Note: the PDK is modified. The flow below ran on ASAP7 with modified .lib files, in which the cells' delays, pin capacitances and power were randomly rescaled. The results are therefore not those of the original ASAP7. The other PDK files (.lef, .gds, wire RC) are unchanged.

==> src/rtl/i2c_req_arbiter.sv <==
// ----------------------------------------------------------------------------
// i2c_req_arbiter
//
// Shares one I2C master byte transmitter between NUM_REQ requesters. An idle
// arbiter picks the next valid requester in round-robin order, latches its
// byte onto m_data, pulses req_ready to that requester and m_start to the
// master, then holds the byte stable until the master reports m_done. A
// watchdog aborts the transfer if m_done never arrives.
//
// Ports
//   clk          in   1                       system clock, rising edge
//   reset        in   1                       asynchronous, active-low reset
//   req_valid    in   NUM_REQ                 requester i has a byte pending
//   req_data     in   NUM_REQ*MESSAGE_LENGTH  byte of requester i at slice i
//   req_ready    out  NUM_REQ                 one-hot accept pulse (1 cycle)
//   m_data       out  MESSAGE_LENGTH          byte to master data input
//   m_start      out  1                       master start pulse (1 cycle)
//   m_done       in   1                       master finished current byte
//   grant_id     out  $clog2(NUM_REQ)         current/last granted requester
//   busy         out  1                       high whenever not idle
//   timeout_err  out  1                       watchdog abort pulse (1 cycle)
// ----------------------------------------------------------------------------
module i2c_req_arbiter #(
   parameter int NUM_REQ        = 4,
   parameter int MESSAGE_LENGTH = 8,
   parameter int TIMEOUT_CYCLES = 64
) (
   input  logic                              clk,
   input  logic                              reset,
   input  logic [NUM_REQ-1:0]                req_valid,
   input  logic [NUM_REQ*MESSAGE_LENGTH-1:0] req_data,
   output logic [NUM_REQ-1:0]                req_ready,
   output logic [MESSAGE_LENGTH-1:0]         m_data,
   output logic                              m_start,
   input  logic                              m_done,
   output logic [$clog2(NUM_REQ)-1:0]        grant_id,
   output logic                              busy,
   output logic                              timeout_err
);

   localparam int IDW = $clog2(NUM_REQ);
   localparam int CW  = $clog2(TIMEOUT_CYCLES + 1);
   localparam logic [CW-1:0] TERM_CNT = CW'(TIMEOUT_CYCLES - 1);

   typedef enum logic [1:0] {
      ST_IDLE,
      ST_LAUNCH,
      ST_WAIT
   } state_e;

   state_e                    state_q, state_d;
   logic [IDW-1:0]            last_q, last_d;
   logic [CW-1:0]             cnt_q, cnt_d;
   logic [MESSAGE_LENGTH-1:0] m_data_q, m_data_d;
   logic [IDW-1:0]            grant_id_q, grant_id_d;
   logic [NUM_REQ-1:0]        req_ready_q, req_ready_d;
   logic                      m_start_q, m_start_d;
   logic                      busy_q, busy_d;
   logic                      timeout_err_q, timeout_err_d;

   logic                      any_valid;
   logic [IDW-1:0]            win_id;
   logic [MESSAGE_LENGTH-1:0] win_data;

   // Round-robin pick: scan last+NUM_REQ down to last+1 so that the closest
   // valid requester after 'last' overwrites any farther one.
   function automatic logic [IDW-1:0] rr_pick(input logic [NUM_REQ-1:0] v,
                                              input logic [IDW-1:0]     last);
      logic [IDW-1:0] w;
      logic [IDW-1:0] idx;
      w = last;
      for (int k = NUM_REQ; k >= 1; k--) begin
         idx = IDW'((int'(last) + k) % NUM_REQ);
         if (v[idx]) w = idx;
      end
      return w;
   endfunction

   always_comb begin
      any_valid = |req_valid;
      win_id    = rr_pick(req_valid, last_q);
      win_data  = '0;
      for (int i = 0; i < NUM_REQ; i++) begin
         if (IDW'(i) == win_id) win_data = req_data[i*MESSAGE_LENGTH +: MESSAGE_LENGTH];
      end
   end

   // Next-state and registered-output logic.
   always_comb begin
      // NOTE: every signal gets its default before the case statement, so no
      // path through this block leaves a value unassigned (no latches).
      state_d       = state_q;
      last_d        = last_q;
      cnt_d         = cnt_q;
      m_data_d      = m_data_q;
      grant_id_d    = grant_id_q;
      req_ready_d   = '0;
      m_start_d     = 1'b0;
      timeout_err_d = 1'b0;

      case (state_q)
         ST_IDLE: begin
            if (any_valid) begin
               m_data_d    = win_data;
               grant_id_d  = win_id;
               req_ready_d = {{(NUM_REQ-1){1'b0}}, 1'b1} << win_id;
               m_start_d   = 1'b1;
               last_d      = win_id;
               state_d     = ST_LAUNCH;
            end
         end
         ST_LAUNCH: begin
            cnt_d   = '0;
            state_d = ST_WAIT;
         end
         ST_WAIT: begin
            // Done takes priority over a coincident terminal count.
            if (m_done) begin
               state_d = ST_IDLE;
            end else if (cnt_q == TERM_CNT) begin
               timeout_err_d = 1'b1;
               state_d       = ST_IDLE;
            end else begin
               cnt_d = cnt_q + CW'(1);
            end
         end
         default: state_d = ST_IDLE;
      endcase

      busy_d = (state_d != ST_IDLE);
   end

   // NOTE: sequential state uses non-blocking assignments only, so every flop
   // samples the pre-edge values computed above.
   always_ff @(posedge clk or negedge reset) begin
      if (!reset) begin
         state_q       <= ST_IDLE;
         last_q        <= IDW'(NUM_REQ - 1);
         cnt_q         <= '0;
         m_data_q      <= '0;
         grant_id_q    <= '0;
         req_ready_q   <= '0;
         m_start_q     <= 1'b0;
         busy_q        <= 1'b0;
         timeout_err_q <= 1'b0;
      end else begin
         state_q       <= state_d;
         last_q        <= last_d;
         cnt_q         <= cnt_d;
         m_data_q      <= m_data_d;
         grant_id_q    <= grant_id_d;
         req_ready_q   <= req_ready_d;
         m_start_q     <= m_start_d;
         busy_q        <= busy_d;
         timeout_err_q <= timeout_err_d;
      end
   end

   assign req_ready   = req_ready_q;
   assign m_data      = m_data_q;
   assign m_start     = m_start_q;
   assign grant_id    = grant_id_q;
   assign busy        = busy_q;
   assign timeout_err = timeout_err_q;

endmodule

==> config.mk <==
export PLATFORM = asap7
export DESIGN_NAME = i2c_req_arbiter
export DESIGN_NICKNAME = d
export VERILOG_FILES = /design/src/rtl/i2c_req_arbiter.sv
export SDC_FILE = /design/constraint.sdc
export NUM_CORES = 1
export LEC_CHECK = 0
export BC_NLDM_LIB_FILES = /design/modified/asap7sc7p5t_AO_RVT_FF_nldm_211120.lib /design/modified/asap7sc7p5t_INVBUF_RVT_FF_nldm_220122.lib /design/modified/asap7sc7p5t_OA_RVT_FF_nldm_211120.lib /design/modified/asap7sc7p5t_SIMPLE_RVT_FF_nldm_211120.lib /design/modified/asap7sc7p5t_SEQ_RVT_FF_nldm_220123.lib
export BUFFER_PORTS_ARGS = -buffer_cell BUFx2_ASAP7_75t_R
export CAP_MARGIN = 20
export CORE_MARGIN = 1.2
export CORE_UTILIZATION = 30
export CORNER = BC
export CTS_CLUSTER_DIAMETER = 8
export DETAILED_ROUTE_END_ITERATION = 6
export GPL_ROUTABILITY_DRIVEN = 1
export GPL_TIMING_DRIVEN = 0
export PLACE_DENSITY = 0.66
export SLEW_MARGIN = 40
export SYNTH_ARGS = -nofsm -noshare
export SYNTH_HDL_FRONTEND = slang
export SYNTH_SLANG_ARGS = --single-unit
==> constraint.sdc <==
# times in ps, capacitances in fF
create_clock -name clk -period 210 [get_ports clk]
set_input_delay 0 -clock clk [delete_from_list [all_inputs] [get_ports clk]]
set_output_delay 0 -clock clk [all_outputs]
set_load 5 [all_outputs]
==> asap7_excerpts/config.mk <==
# Some lines of asap7/config.mk
# The design's config.mk overrides what is set with ?=.
export DONT_USE_CELLS          = *x1p*_ASAP7* *xp*_ASAP7*
export DONT_USE_CELLS          += SDF* ICG*
export IO_PLACER_H             ?= M4
export IO_PLACER_V             ?= M5
export PLACE_DENSITY ?= 0.60
export MIN_ROUTING_LAYER       ?= M2
export MIN_CLK_ROUTING_LAYER   ?= M4
export MAX_ROUTING_LAYER       ?= M7
==> asap7_excerpts/tech.lef <==
# Some lines of asap7/lef/asap7_tech_1x_201209.lef
LAYER M2
  TYPE ROUTING ;
  DIRECTION HORIZONTAL ;
  WIDTH 0.018 ;
  PITCH 0.045 0.036 ;
END M2
LAYER M3
  TYPE ROUTING ;
  DIRECTION VERTICAL ;
  PITCH 0.036 ;
  WIDTH 0.018 ;
END M3
LAYER M4
  TYPE ROUTING ;
  DIRECTION HORIZONTAL ;
  PITCH 0.048 ;
  WIDTH 0.024 ;
END M4
LAYER M5
  TYPE ROUTING ;
  DIRECTION VERTICAL ;
  PITCH 0.048 ;
  WIDTH 0.024 ;
END M5
LAYER M6
  TYPE ROUTING ;
  DIRECTION HORIZONTAL ;
  PITCH 0.064 ;
  WIDTH 0.032 ;
END M6
LAYER M7
  TYPE ROUTING ;
  DIRECTION VERTICAL ;
  PITCH 0.064 ;
  WIDTH 0.032 ;
  TYPE ROUTING ;
  DIRECTION VERTICAL ;
END M7
# Some lines of asap7/lef/asap7sc7p5t_28_R_1x_220121a.lef
SITE asap7sc7p5t
  CLASS CORE ;
  SIZE 0.054 BY 0.270 ;
END asap7sc7p5t
==> asap7_excerpts/setRC.tcl <==
# Some lines of asap7/setRC.tcl
# kohm/um and fF/um, for estimates until the routed wires are extracted.
set_layer_rc -layer M2 -resistance 4.62311E-02 -capacitance 1.84542E-01
set_layer_rc -layer M3 -resistance 3.63251E-02 -capacitance 1.53955E-01
set_layer_rc -layer M4 -resistance 2.03083E-02 -capacitance 1.89434E-01
set_layer_rc -layer M5 -resistance 1.93005E-02 -capacitance 1.71593E-01
set_layer_rc -layer M6 -resistance 1.18619E-02 -capacitance 1.76146E-01
set_layer_rc -layer M7 -resistance 1.25311E-02 -capacitance 1.47030E-01
set_wire_rc -signal -resistance 3.23151E-02 -capacitance 1.73323E-01
set_wire_rc -clock -resistance 5.13971E-02 -capacitance 1.44549E-01
==> asap7_excerpts/modified/cells.lib <==
/* Modified .lib (not the original ASAP7 values) */
/* An excerpt, not the whole library; the values are the modified ones that the flow read. Cells:
   for some kinds of gate, the type with the most instances after synthesis of the first run. Some
   cells of the worst setup path after layout of the first run are included. Delay tables are given
   for some arcs of that path, cut to the rows and columns near its slews and loads. Of an arc's
   conditions, only those that set its delay on the path are kept. Further tables are examples, with
   their first few index points only. Units and nominal conditions, the same in each file, are given
   once. Everything else is left out. */
/* /design/modified/asap7sc7p5t_AO_RVT_FF_nldm_211120.lib (modified) */
library (asap7sc7p5t_AO_RVT_FF_nldm_211120) {
  delay_model : table_lookup;
  capacitive_load_unit (1,ff);
  leakage_power_unit : "1pW";
  time_unit : "1ps";
  voltage_unit : "1V";
  nom_voltage : 0.77;
  lu_table_template (delay_template_7x7_x1) {
    variable_1 : input_net_transition;
    variable_2 : total_output_net_capacitance;
  }
  cell (AO21x1_ASAP7_75t_R) {
    area : 0.08748;
    leakage_power () {
      value : 65.6121;
    }
    pin (Y) {
      direction : output;
      function : "(A1 * A2) + (B)";
    }
    pin (A1) {
      direction : input;
      capacitance : 0.452606;
    }
    pin (A2) {
      direction : input;
      capacitance : 0.462946;
    }
    pin (B) {
      direction : input;
      capacitance : 0.463158;
    }
  }
  cell (AOI221x1_ASAP7_75t_R) {
    area : 0.20412;
    pin (Y) {
      direction : output;
      function : "(!A1 * !B1 * !C) + (!A1 * !B2 * !C) + (!A2 * !B1 * !C) + (!A2 * !B2 * !C)";
      timing () {
        related_pin : "C";
        timing_sense : negative_unate;
        timing_type : combinational;
        when : "(A1 * !A2 * B1 * !B2)";
        cell_rise (delay_template_7x7_x1) {
          index_1 ("5, 10");
          index_2 ("2.88, 5.76");
          values ( \
            "23.6141, 38.448", \
            "25.5091, 40.2897" \
          );
        }
      }
    }
    pin (A1) {
      direction : input;
      capacitance : 0.712234;
    }
    pin (A2) {
      direction : input;
      capacitance : 0.678688;
    }
    pin (B1) {
      direction : input;
      capacitance : 0.713982;
    }
    pin (B2) {
      direction : input;
      capacitance : 0.684155;
    }
    pin (C) {
      direction : input;
      capacitance : 0.695939;
    }
  }
}
/* /design/modified/asap7sc7p5t_INVBUF_RVT_FF_nldm_220122.lib (modified) */
library (asap7sc7p5t_INVBUF_RVT_FF_nldm_211120) {
  lu_table_template (delay_template_7x7_x1) {
    variable_1 : input_net_transition;
    variable_2 : total_output_net_capacitance;
  }
  cell (BUFx2_ASAP7_75t_R) {
    area : 0.0729;
    leakage_power () {
      value : 78.2807;
    }
    pin (Y) {
      direction : output;
      function : "A";
    }
    pin (A) {
      direction : input;
      capacitance : 0.478945;
    }
  }
  cell (BUFx3_ASAP7_75t_R) {
    area : 0.08748;
    pin (Y) {
      direction : output;
      function : "A";
      timing () {
        related_pin : "A";
        timing_sense : positive_unate;
        timing_type : combinational;
        cell_fall (delay_template_7x7_x1) {
          index_1 ("20, 40");
          index_2 ("1.44, 2.88, 5.76");
          values ( \
            "23.2854, 25.5042, 29.2505", \
            "29.6105, 32.007, 35.9195" \
          );
        }
      }
    }
    pin (A) {
      direction : input;
      capacitance : 0.575616;
    }
  }
  cell (INVx1_ASAP7_75t_R) {
    area : 0.04374;
    leakage_power () {
      value : 34.247;
    }
    pin (Y) {
      direction : output;
      function : "!A";
      timing () {
        related_pin : "A";
        timing_sense : negative_unate;
        timing_type : combinational;
        cell_rise (delay_template_7x7_x1) {
          index_1 ("5, 10, 20");
          index_2 ("0.72, 1.44, 2.88");
          values ( \
            "8.39134, 11.582, 17.8299", \
            "10.7793, 14.299, 20.5188", \
            "14.1587, 18.834, 26.2011" \
          );
        }
      }
    }
    pin (A) {
      direction : input;
      capacitance : 0.560647;
    }
  }
}
/* /design/modified/asap7sc7p5t_OA_RVT_FF_nldm_211120.lib (modified) */
library (asap7sc7p5t_OA_RVT_FF_nldm_211120) {
  lu_table_template (delay_template_7x7_x1) {
    variable_1 : input_net_transition;
    variable_2 : total_output_net_capacitance;
  }
  power_lut_template (power_template_7x7_x1) {
    variable_1 : input_transition_time;
    variable_2 : total_output_net_capacitance;
  }
  cell (OA21x2_ASAP7_75t_R) {
    area : 0.10206;
    leakage_power () {
      value : 156.279;
    }
    pin (Y) {
      direction : output;
      function : "(A1 * B) + (A2 * B)";
      timing () {
        related_pin : "A1";
        timing_sense : positive_unate;
        timing_type : combinational;
        cell_rise (delay_template_7x7_x1) {
          index_1 ("5, 10");
          index_2 ("1.44, 2.88, 5.76");
          values ( \
            "15.6223, 18.15, 22.4796", \
            "17.0821, 19.6103, 23.9366" \
          );
        }
      }
      timing () {
        related_pin : "A2";
        timing_sense : positive_unate;
        timing_type : combinational;
        cell_rise (delay_template_7x7_x1) {
          index_1 ("10, 20, 40");
          index_2 ("1.44, 2.88, 5.76");
          values ( \
            "16.4267, 18.9403, 23.2627", \
            "19.1256, 21.6327, 25.9571", \
            "22.8181, 25.3906, 29.7828" \
          );
        }
      }
      internal_power () {
        related_pin : "B";
        when : "(!A1 * A2)";
        rise_power (power_template_7x7_x1) {
          index_1 ("5, 10");
          index_2 ("1.44, 2.88");
          values ( \
            "0.258687, 0.270658", \
            "0.251658, 0.262835" \
          );
        }
      }
    }
    pin (A1) {
      direction : input;
      capacitance : 0.463768;
    }
    pin (A2) {
      direction : input;
      capacitance : 0.486368;
    }
    pin (B) {
      direction : input;
      capacitance : 0.477241;
    }
  }
  cell (OA31x2_ASAP7_75t_R) {
    area : 0.2187;
    pin (Y) {
      direction : output;
      function : "(A1 * B1) + (A2 * B1) + (A3 * B1)";
      timing () {
        related_pin : "A2";
        timing_sense : positive_unate;
        timing_type : combinational;
        cell_rise (delay_template_7x7_x1) {
          index_1 ("5, 10");
          index_2 ("1.44, 2.88");
          values ( \
            "19.286, 21.9892", \
            "20.5496, 23.2651" \
          );
        }
      }
    }
    pin (A1) {
      direction : input;
      capacitance : 0.732644;
    }
    pin (A2) {
      direction : input;
      capacitance : 0.735874;
    }
    pin (A3) {
      direction : input;
      capacitance : 0.869017;
    }
    pin (B1) {
      direction : input;
      capacitance : 0.417123;
    }
  }
}
/* /design/modified/asap7sc7p5t_SIMPLE_RVT_FF_nldm_211120.lib (modified) */
library (asap7sc7p5t_SIMPLE_RVT_FF_nldm_250407) {
  lu_table_template (delay_template_7x7) {
    variable_1 : input_net_transition;
    variable_2 : total_output_net_capacitance;
  }
  power_lut_template (power_template_7x7) {
    variable_1 : input_transition_time;
    variable_2 : total_output_net_capacitance;
  }
  cell (AND3x1_ASAP7_75t_R) {
    area : 0.08748;
    cell_leakage_power : 47.0721;
    leakage_power () {
      value : 47.0721;
    }
    pin (Y) {
      direction : output;
      function : "(A * B * C)";
      timing () {
        related_pin : "A";
        timing_sense : positive_unate;
        timing_type : combinational;
        cell_rise (delay_template_7x7) {
          index_1 ("5, 10, 20");
          index_2 ("0.72, 1.44, 2.88");
          values ( \
            "25.174, 29.2654, 36.2518", \
            "27.1809, 31.2496, 38.2251", \
            "31.1592, 35.2492, 42.2467" \
          );
        }
      }
      internal_power () {
        related_pin : "C";
        rise_power (power_template_7x7) {
          index_1 ("5, 10");
          index_2 ("0.72, 1.44, 2.88");
          values ( \
            "0.640961, 0.658367, 0.679372", \
            "0.622061, 0.63928, 0.66035" \
          );
        }
      }
    }
    pin (A) {
      direction : input;
      capacitance : 0.614123;
    }
    pin (B) {
      direction : input;
      capacitance : 0.5757;
    }
    pin (C) {
      direction : input;
      capacitance : 0.606692;
    }
  }
  cell (NAND2x1_ASAP7_75t_R) {
    area : 0.08748;
    cell_leakage_power : 100.771;
    leakage_power () {
      value : 100.771;
    }
    pin (Y) {
      direction : output;
      function : "(!A) + (!B)";
      timing () {
        related_pin : "A";
        timing_sense : negative_unate;
        timing_type : combinational;
        cell_rise (delay_template_7x7) {
          index_1 ("5, 10, 20");
          index_2 ("0.72, 1.44");
          values ( \
            "10.6243, 13.3674", \
            "12.8698, 15.6292", \
            "16.8432, 20.1265" \
          );
        }
      }
    }
    pin (A) {
      direction : input;
      capacitance : 0.960292;
    }
    pin (B) {
      direction : input;
      capacitance : 0.961689;
    }
  }
  cell (NOR2x1_ASAP7_75t_R) {
    area : 0.08748;
    cell_leakage_power : 49.084;
    leakage_power () {
      value : 49.084;
    }
    pin (Y) {
      direction : output;
      function : "(!A * !B)";
      timing () {
        related_pin : "A";
        timing_sense : negative_unate;
        timing_type : combinational;
        cell_rise (delay_template_7x7) {
          index_1 ("5, 10, 20");
          index_2 ("0.72, 1.44, 2.88");
          values ( \
            "9.06105, 11.5838, 16.518", \
            "10.6886, 13.2919, 18.2507", \
            "12.7854, 15.8892, 21.3993" \
          );
        }
      }
    }
    pin (A) {
      direction : input;
      capacitance : 0.969602;
    }
    pin (B) {
      direction : input;
      capacitance : 0.982729;
    }
  }
  cell (OR3x1_ASAP7_75t_R) {
    area : 0.08748;
    cell_leakage_power : 77.9032;
    leakage_power () {
      value : 77.9032;
    }
    pin (Y) {
      direction : output;
      function : "(A) + (B) + (C)";
      timing () {
        related_pin : "A";
        timing_sense : positive_unate;
        timing_type : combinational;
        cell_rise (delay_template_7x7) {
          index_1 ("5, 10, 20");
          index_2 ("0.72, 1.44");
          values ( \
            "11.0839, 13.3934", \
            "12.6453, 14.9577", \
            "14.7781, 17.1237" \
          );
        }
      }
    }
    pin (A) {
      direction : input;
      capacitance : 0.712528;
    }
    pin (B) {
      direction : input;
      capacitance : 0.668374;
    }
    pin (C) {
      direction : input;
      capacitance : 0.704432;
    }
  }
  cell (TIEHIx1_ASAP7_75t_R) {
    area : 0.04374;
    cell_leakage_power : 0.648635;
    leakage_power () {
      value : 0.648635;
    }
    pin (H) {
      direction : output;
      function : "1";
    }
  }
}
/* /design/modified/asap7sc7p5t_SEQ_RVT_FF_nldm_220123.lib (modified) */
library (asap7sc7p5t_SEQ_RVT_FF_nldm_220123) {
  lu_table_template (delay_template_7x7) {
    variable_1 : input_net_transition;
    variable_2 : total_output_net_capacitance;
  }
  power_lut_template (passive_power_template_7x1) {
    variable_1 : input_transition_time;
  }
  cell (DFFASRHQNx1_ASAP7_75t_R) {
    area : 0.37908;
    leakage_power () {
      value : 154.444;
    }
    pin (QN) {
      direction : output;
      function : "IQN";
      timing () {
        related_pin : "CLK";
        timing_sense : non_unate;
        timing_type : rising_edge;
        cell_fall (delay_template_7x7) {
          index_1 ("40, 80");
          index_2 ("2.88, 5.76");
          values ( \
            "50.8178, 59.6854", \
            "55.8886, 64.7522" \
          );
        }
      }
    }
    pin (CLK) {
      direction : input;
      capacitance : 0.457868;
      internal_power () {
        when : "(!D * !RESETN * !SETN * !QN)";
        rise_power (passive_power_template_7x1) {
          index_1 ("5, 10, 20");
          values ( \
            "0.458265, 0.451634, 0.445212" \
          );
        }
      }
    }
    pin (D) {
      direction : input;
      capacitance : 0.56732;
    }
    pin (RESETN) {
      direction : input;
      capacitance : 0.730647;
    }
    pin (SETN) {
      direction : input;
      capacitance : 1.05966;
    }
    ff (IQN,IQNN) {
      clear : "!SETN";
      clocked_on : "CLK";
      next_state : "!D";
      preset : "!RESETN";
    }
  }
}
(results with the modified .lib)
# Word level (Yosys, flattened, before mapping)
# Cells that the tools add are included.
[word_totals]
reg_bits = 28
output_inout_bits = 17
[op_classes]
add_sub_neg = 5
n_lt_le_gt_ge = 4
eq_ne = 8
shift = 1
mux = 30
n_reduce_logical = 7
[ops]
columns = ["cell", "n"]
rows = [
  ["$mux W8", 4],
  ["$mux W2", 7],
  ["$mux W7", 2],
  ["$pmux W7 S2", 1],
  ["$lt A2 B3 Y1 const B", 4],
  ["$mux W1", 9],
  ["$bmux W1 S2", 4],
  ["$mux W4", 2],
  ["$add A7 B1 Y7 const B", 1],
  ["$eq A7 B6 Y1 const B", 1],
  ["$pmux W2 S3", 1],
  ["$add A2 B1 Y2 const B", 2],
  ["$add A2 B2 Y2 const B", 2],
  ["$eq A2 B2 Y1 const A", 2],
  ["$logic_not A2 Y1", 2],
  ["$ne A2 B2 Y1 const B", 2],
  ["$reduce_bool A2 Y1", 2],
  ["$reduce_or A4 Y1", 1],
  ["$shl A1 B2 Y4 const A", 1],
  ["$reduce_and A3 Y1", 1],
  ["$eq A1 B2 Y1 const A", 1],
  ["$eq A2 B1 Y1 const B", 1],
  ["$eq A2 B2 Y1 const B", 1],
  ["$reduce_and A2 Y1", 1],
]

# Longest topological paths before layout
# Gate-level depths: netlist of the first run.
[logic_depth]
depth_word = 12
ltp_mapped = 7
depth_no_buf = 5

# Worst setup path before layout of the first run
# Ideal clock, no wire load.
[synth_timing]
path_type = "register -> register"
from = "register cnt_q[0]"
to = "register cnt_q[2]"
setup_time_ps = 13.6
t_arrival_ps = 209.5
required_ps = 196.4
slack_ps = -13.1
path_stages_with_launch = 6
n_path_buf = 0
cell_sequence = "DFFASRHQNx1 -> OR3x2 -> OR5x1 -> AOI22x1 -> AO21x1 -> AND2x4"
[synth_between]
elab_chain_len = 4
[synth_rtl]
columns = ["element", "line_no", "source"]
rows = [
  ["start, declared", "53", "logic [CW-1:0] cnt_q, cnt_d;"],
  ["start signal, assigned", "149", "cnt_q <= cnt_d;"],
  ["$add A7 B1 Y7", "124", "cnt_d = cnt_q + CW'(1);"],
  ["$mux W7", "120", "end else if (cnt_q == TERM_CNT) begin"],
  ["$mux W7", "118", "if (m_done) begin"],
  ["$pmux W7 S2", "101", "case (state_q)"],
]
# Several ways; a longest one is shown, not always the timed one. The select of a mux whose other input is x is not followed.
# A chain may end at the register's enable or synchronous reset.

# Final worst setup path of the first run
[layout_timing]
from = "register last_q[1]"
to = "register m_data_q[5], in the netlist m_data[5]"
[layout_between]
elab_chain_len = 12
[layout_rtl]
columns = ["element", "line_no", "source"]
rows = [
  ["start, declared", "52", "logic [IDW-1:0] last_q, last_d;"],
  ["start signal, assigned", "138", "last_q <= IDW'(NUM_REQ - 1);"],
  ["start signal, assigned", "148", "last_q <= last_d;"],
  ["$add A2 B1 Y2", "73", "idx = IDW'((int'(last) + k) % NUM_REQ);"],
  ["$bmux W1 S2", "74", "if (v[idx]) w = idx;"],
  ["$mux W1 (not written as such)", "74", ""],
  ["$mux W2 (3 in a row)", "74", ""],
  ["$mux W2 (*)", "74", ""],
  ["$logic_not A2 Y1", "84", "if (IDW'(i) == win_id) win_data = req_data[i*MESSAGE_LENGTH +: MESSAGE_LENGTH];"],
  ["$mux W8 (3 in a row)", "84", ""],
  ["$mux W8 (*)", "84", ""],
  ["end signal, assigned", "150", "m_data_q <= m_data_d;"],
  ["end, declared", "54", "logic [MESSAGE_LENGTH-1:0] m_data_q, m_data_d;"],
]
# Every way passes the cells marked *; elsewhere a longest branch is shown, timed or not. The select of a mux whose other input is x is not followed.

# The excerpt's cells in the synthesized netlist of the first run
[synth_cells_by_type]
columns = ["cell", "n", "area_um2"]
rows = [
  ["OA21x2", 36, 3.674],
  ["DFFASRHQNx1", 27, 10.235],
  ["INVx1", 26, 1.137],
  ["AND3x1", 20, 1.750],
  ["NAND2x1", 12, 1.050],
  ["OA31x2", 8, 1.750],
  ["AO21x1", 8, 0.700],
  ["BUFx2", 6, 0.437],
  ["BUFx3", 4, 0.350],
  ["OR3x1", 3, 0.262],
  ["AOI221x1", 2, 0.408],
  ["NOR2x1", 1, 0.087],
  ["TIEHIx1", 1, 0.044],
  ["other types (16)", 32, 3.470],
  ["all cells", 186, 25.355],
]

# Slew, load and delay along the final worst setup path of the first run
# With extracted wires. A load is pins plus wire; the timer also models wire resistance, so a delay can differ from the table's value at that load.
[layout_launch]
path_type = "register -> register"
launch_clock_arrival_ps = 51.7
[layout_path_arcs]
columns = ["cell", "arc", "edges", "input_wire_delay_ps", "input_transition_ps", "load_cap_fF", "cell_delay_ps"]
rows = [
  ["DFFASRHQNx1", "CLK to QN", "rise to fall", 0.0, 45.9, 4.01, 54.7],
  ["BUFx3", "A to Y", "fall to fall", 0.6, 31.3, 1.58, 27.1],
  ["AOI221x1", "C to Y", "fall to rise", 0.1, 9.6, 3.22, 26.9],
  ["BUFx3", "A to Y", "rise to rise", 0.5, 48.5, 3.89, 31.7],
  ["OA21x2", "A2 to Y", "rise to rise", 0.5, 17.2, 0.62, 16.9],
  ["OA21x2", "A1 to Y", "rise to rise", 0.0, 6.7, 0.86, 15.1],
  ["OA31x2", "A2 to Y", "rise to rise", 0.1, 7.6, 1.01, 19.1],
]
[layout_capture]
t_arrival_ps = 245.3
required_ps = 249.4
slack_ps = 4.1

(results with the modified .lib)
==> results of run 1 <==
[final cells by class]
cell class	instances	area share (%)
plain buffers	8	2.23
clock buffers	4	1.73
inverters	28	3.34
multi-input cells	120	34.6
flip-flops and latches	27	27.0
well taps	66	5.07
tie cells	27	3.11
repair buffers	115	22.9
[cells by family after synthesis]
kind of cell | Yosys count
AOI/OAI and AO/OA | 67
and+or+nand+nor | 53
buffers and inverters | 38
DFF | 27
other | 1
[state kept, by name, indices dropped and copies added, names as in the netlist]
register and flops:
busy 1, cnt_q 7, req_ready 4, state_q 1
timeout_err 1, m_data 8, last_q 2, grant_id 2
m_start 1
[timing repair]
| action | in CTS | in global routing |
|---|---|---|
| pin swaps | 3 | 2 |
| resized for setup | 7 | 4 |
| hold buffers | 42 | 0 |
| setup buffers | 13 | 4 |
| gates cloned | 1 | 0 |
| hold endpoints to repair | 42 | 0 |
| setup endpoints to repair | 15 | 12 |
[through the flow]
step / setup slack, ps / TNS [ps] / utilization, %
after global placement: -21.6 / -158 / 40.0
after detailed placement: -23.4 / -176 / 40.0
after global routing: -2.15 / -3.06 / 46.7
final: 4.14 / 0 / 46.7
after floorplan: -7.06 / -11.6 / -
after CTS: -0.422 / -0.422 / 46.2
[where the power goes]
| part | switching [mW] | internal, mW |
|---|---|---|
| logic | 0.408 | 0.656 |
| clock network | 0.0575 | 0.125 |
| registers | 0.0509 | 0.392 |
| total | 0.517 | 1.17 |
[critical path, cell delays in order (launching register included)]
cell         delay [ps]
DFFASRHQNx1          55
BUFx3                27
AOI221x1             27
BUFx3                32
OA21x2               17
OA21x2               15
OA31x2               19
[metal layers]
layer | track usage [%] | vias up | share of wire (%)
M7 | 0 | - | 0
M6 | 0 | 0 | 0
M5 | 3.55 | 0 | 9.0
M4 | 1.00 | 42 | 7.4
M3 | 11.2 | 113 | 48
M2 | 11.7 | 1164 | 35
M1 | - | 896 | -
[how the worst min path moves through the flow]
stage                     slack, ps                endpoint  cells past startpoint          from
after global routing              3   m_data[1]$_DFFE_PN0P_                      5   req_data[1]
after CTS                         3  req_ready[1]$_DFF_PN0_                      4  req_valid[2]
after detailed placement         31   timeout_err$_DFF_PN0_                      1         reset
final                             5  req_ready[1]$_DFF_PN0_                      4  req_valid[2]
after floorplan                 -24   last_q[0]$_DFFE_PN1P_                      0         reset
after global placement           30   timeout_err$_DFF_PN0_                      1         reset
[synth_stat cells (2+ instances only)]
cell type / instances
BUFx3: 4
AND2x2: 5
INVx1: 26
AOI221x1: 2
BUFx2: 6
NAND2x1: 12
AND4x1: 2
OR2x4: 2
OA31x2: 8
AND3x1: 20
INVx2: 2
OR2x2: 2
OAI21x1: 5
AO21x1: 8
DFFASRHQNx1: 27
AOI21x1: 5
OR3x1: 3
OA21x2: 36
==> impl_results.md, run 1 <==
- Outcome: finished clean
- Synth Cell Area: 25.4 um2
- # port buffers: 55
- Setup Skew: 5.02 ps
- DR WL/cell: 1.57 um
- Drt drc: 0
- Top cells by area, synth: DFFASRHQNx1 (40%), OA21x2 (14%), AND3x1 (6.9%)
- Simple-Gate Fraction of Synth Area: 19.4%
- Area fraction of the dominant cell type after synthesis: 40.4%
- Die Height: 11.6 um
- WS Path Type: register to register
- Grt ovf: 0
- # diodes: 0
- Area of the multi-input gates: 13.2 um2
- Clock Tree Buf Depth: 2
- M2 Wirelength: 219 um
- Final setup fails: 0
- Share of layout cells above drive strength 1: 57.8%
- Finished Layout Cells: 395
- Max Cap Viol: 0
- Syn Inst Count: 186
- Commonest non-fill, non-tap cell in the layout: BUFx2
- Pleak: 19.7 nW
- Ys async rst share: 100%
- Num CTS Buffers: 3
- Part of the cycle the worst path needs: 98.0%
- Area grow syn2layout: 49.7%
- WP data required: 249 ps
- Total power divided by cell area: 44500 nW/um2
- Vias: 2215
- Post-DRT Antenna Nets: 0
- Clock insertion delay at the later pin of the skew report: 52 ps
- Total power: 1.69 mW
- Final min period: 206 ps
- M4 WL post-DR: 46 um
- Placed insts: 333
- HPWL reported at the end of detailed placement: 436 um
- Crit path launch: last_q[1]$_DFFE_PN1P_
- Fillcell total: 444
- Fmax: 4860 MHz
- Largest family of logic cells by synthesized area: compound AO/OA/AOI/OAI gates
- Final Hold Vio Count: 0
- First-pass GRT wire length: 986 um
- Die area: 134 um2
- Reg-to-Reg Start: last_q[1]$_DFFE_PN1P_
- Clock transition at path regs: 46 ps
- Avg Inst Size Synth: 0.136 um2
- Detailed Routing Iterations Pass 1: 4
- Num ports: 56
- Starting Density: 31.2%
- Primary FF master, synth: DFFASRHQNx1
- Area leader, netlist: DFFASRHQNx1
- Adder-cell share of the synthesized area: 0%
- Crit start category: register
- Number of global-route vias before repair: 2204
- M3 routed WL: 296 um
- Worst reg2reg setup slack: 4 ps
- Die W: 11.6 um
- Register area: 10.2 um2
- Number of synthesized register bits: 27
- Placed cell area: 32.5 um2
- Total wire length: 619 um
- Slew Viols, Final: 0
- Row Count: 33
- CP endpoint kind: register
- Crit-path max FO: 5
- Hold Crit Class: primary input to register
- CTS H-Tree Depth: 1
- CTS tree: built
- Worst VDD drop: 10.7 mV
- Ys Warns: 1
- Hold_ws: 5.25 ps
- RePlAce Congestion: 0.532
- Post-route cell area: 38.0 um2
- R2R cell count: 6
- Least-Margin Pin Slew: 102 ps
- Post-synthesis compound-gate area fraction: 32.0%
- Xor/xnor share of the synthesized area: 0%
- Worst Setup EP: m_data[5]$_DFFE_PN0P_
- Nets: 369
- Core ar.: 81.3 um2
- Root buffer cell: BUFx2
- WP data arrival: 245 ps
- Largest net degree at the start of global routing: 26
- Total GRT Usage: 5.59%
- DR vias/cell: 5.61
- DR iter-0 viols: 49
- Commonest cells after routing, fill and taps aside: BUFx2 (102), OA21x2 (36), DFFASRHQNx1 (27), TIEHIx1 (27), INVx1 (25)
- RSZ-0062 raised after global routing: true
- Sequential element share of the synthesized area: 40.4%
- Distinct cells, synth: 29
- Reg-to-reg endpoint: m_data[5]$_DFFE_PN0P_
- Clock sinks: 27
- Rel. slew slack: 68.1%
(Power assumes the default switching activity.)
==> run 2: changes to the inputs <==
--- a/config.mk
+++ b/config.mk
@@ -15,7 +15,8 @@
 export DETAILED_ROUTE_END_ITERATION = 6
 export GPL_ROUTABILITY_DRIVEN = 1
 export GPL_TIMING_DRIVEN = 0
-export PLACE_DENSITY = 0.66
+export PLACE_DENSITY = 0.53
+export REMOVE_ABC_BUFFERS = 1
 export SLEW_MARGIN = 40
 export SYNTH_ARGS = -nofsm -noshare
 export SYNTH_HDL_FRONTEND = slang
(results with the modified .lib)
==> impl_results.md, run 2 (same netlist as run 1, synthesis figures left out) <==
- Pleak: 18.9 nW (-4.1%)
- Hold Crit Class: primary input to register
- Die area: 134 um2 (unchanged)
- Drt drc: 0 (unchanged)
- Nets: 362 (-1.9%)
- Die W: 11.6 um (unchanged)
- Share of layout cells above drive strength 1: 57.1% (-0.61 points)
- # diodes: 0 (unchanged)
- Total GRT Usage: 5.39% (-0.20 points)
- Die Height: 11.6 um (unchanged)
- Fmax: 4910 MHz (+1.0%)
- Area grow syn2layout: 46.2%
- # port buffers: 55 (unchanged)
- CTS tree: built
- Commonest cells after routing, fill and taps aside: BUFx2 (99), OA21x2 (36), DFFASRHQNx1 (27), TIEHIx1 (27), INVx1 (25)
- First-pass GRT wire length: 954 um (-3.2%)
- Clock sinks: 27 (unchanged)
- Final Hold Vio Count: 0 (unchanged)
- Row Count: 33 (unchanged)
- Crit start category: register
- Rel. slew slack: 67.9% (-0.22 points)
- WS Path Type: register to register
- RSZ-0062 raised after global routing: false
- Detailed Routing Iterations Pass 1: 5 (+1)
- Slew Viols, Final: 0 (unchanged)
- DR vias/cell: 5.76 (+2.8%)
- CTS H-Tree Depth: 1 (unchanged)
- Clock Tree Buf Depth: 2 (unchanged)
- Setup TNS: 0 ps (unchanged)
- Final setup fails: 0 (unchanged)
- Post-route cell area: 37.1 um2 (-2.3%)
- Num ports: 56 (unchanged)
- Commonest non-fill, non-tap cell in the layout: BUFx2
- CP endpoint kind: register
- DR WL/cell: 1.57 um (+0.32%)
- Largest net degree at the start of global routing: 26 (unchanged)
- Part of the cycle the worst path needs: 97.1% (-0.97 points)
- RePlAce Congestion: 0.521 (-2.0%)
- Root buffer cell: BUFx2
- Vias: 2236 (+0.95%)
- Core ar.: 81.3 um2 (unchanged)
- WP data arrival: 247 ps (+2 ps)
- Grt ovf: 0 (unchanged)
- Total power divided by cell area: 41600 nW/um2 (-6.5%)
- Outcome: finished clean
- Max reg flops: 8 (unchanged)
- DR iter-0 viols: 33 (-33%)
- HPWL reported at the end of detailed placement: 393 um (-10%)
- Setup Skew: 4.83 ps (-0.190 ps)
- Number of global-route vias before repair: 2135 (-3.1%)
- Clock insertion delay at the later pin of the skew report: 52 ps (about the same)
- Num CTS Buffers: 3 (unchanged)
- WP data required: 253 ps (+4 ps)
- Least-Margin Pin Slew: 103 ps (+0.699 ps)
- Starting Density: 31.2% (unchanged)
- Total wire length: 610 um (-1.5%)
- Placed cell area: 31.6 um2 (-2.8%)
- Post-DRT Antenna Nets: 0 (unchanged)
- Worst VDD drop: 7.64 mV (-28%)
- Final min period: 204 ps (-2.04 ps)
- Crit-path max FO: 8 (+3)
- Clock transition at path regs: 44 ps (-2 ps)
- Fillcell total: 465 (+4.7%)
- Max Cap Viol: 0 (unchanged)
## run 2: cell count changes in the layout (fill, tap and decap cells not counted), sizes merged
cell	change
BUF	-11
AO21	+1
AO221	+1
INV	+1
OAI21	+1
## run 2: worst paths after layout
| check | from | to | cells past startpoint | slack, ps |
|---|---|---|---|---|
| max | cnt_q[0]$_DFFE_PN0P_ | cnt_q[2]$_DFFE_PN0P_ | 5 | 6 |
| min | req_data[11] | m_data[3]$_DFFE_PN0P_ | 5 | 6 |
| max reg2reg | cnt_q[0]$_DFFE_PN0P_ | cnt_q[2]$_DFFE_PN0P_ | 5 | 6 |
| min reg2reg | grant_id[0]$_DFFE_PN0P_ | grant_id[0]$_DFFE_PN0P_ | 1 | 40 |
| max in group asynchronous | reset | m_data[0]$_DFFE_PN0P_ | 5 | 152 |
| min in group asynchronous | reset | last_q[0]$_DFFE_PN1P_ | 5 | 11 |
## run 2: report_power, final
part / internal (mW) / switching, mW
Sequential: 0.392 / 0.0541
Clock: 0.0341 / 0.0559
Combinational: 0.605 / 0.401
Total: 1.03 / 0.511
## run 2: worst max-delay path, stage by stage, from the launching register on
cell         delay (ps)
DFFASRHQNx1          46
OR3x2                29
OR5x1                37
AOI22x1              31
AO21x1               28
AND2x4               23
## run 2: layout make-up
class                   instances  area [um2]  share of cell area [%]
well taps                      66        1.92                    5.19
multi-input cells             123        13.5                    36.4
tie cells                      27        1.18                    3.19
flip-flops and latches         27        10.2                    27.6
clock inverters                 1      0.0729                   0.197
repair buffers                113        8.66                    23.4
inverters                      28        1.28                    3.46
clock buffers                   3       0.219                   0.590
## run 2: timing repair
action | CTS | global route
gates cloned | 2 | 1
hold endpoints to repair | 44 | 0
pin swaps | 4 | 4
setup buffers | 11 | 6
setup endpoints to repair | 23 | 13
gates resized for setup | 5 | 2
hold buffers | 41 | 0
## run 2: layer usage
layer | track usage [%] | wire length (um) | up-vias | part of all wire [%]
M7 | 0 | 0 | - | 0
M6 | 0 | 0 | 0 | 0
M5 | 2.76 | 41 | 0 | 6.7
M4 | 1.29 | 54 | 38 | 8.9
M3 | 10.6 | 291 | 127 | 48
M2 | 11.7 | 222 | 1181 | 36
M1 | - | - | 890 | -
## run 2: per-stage QoR
step / std cells / hold slack (ps) / util [%] / total power, mW / setup WS [ps]
after floorplan: 202 / -23.7 / - / 1.14 / -13.1
after global placement: 323 / 30.2 / 38.9 / 1.32 / -35.3
after detailed placement: 323 / 30.6 / 38.9 / 1.32 / -35.6
after CTS: 381 / 4.40 / 44.5 / 1.50 / 0.965
after global routing: 388 / 2.29 / 45.6 / 1.59 / 0.0170
final: 388 / 5.64 / 45.6 / 1.54 / 6.19
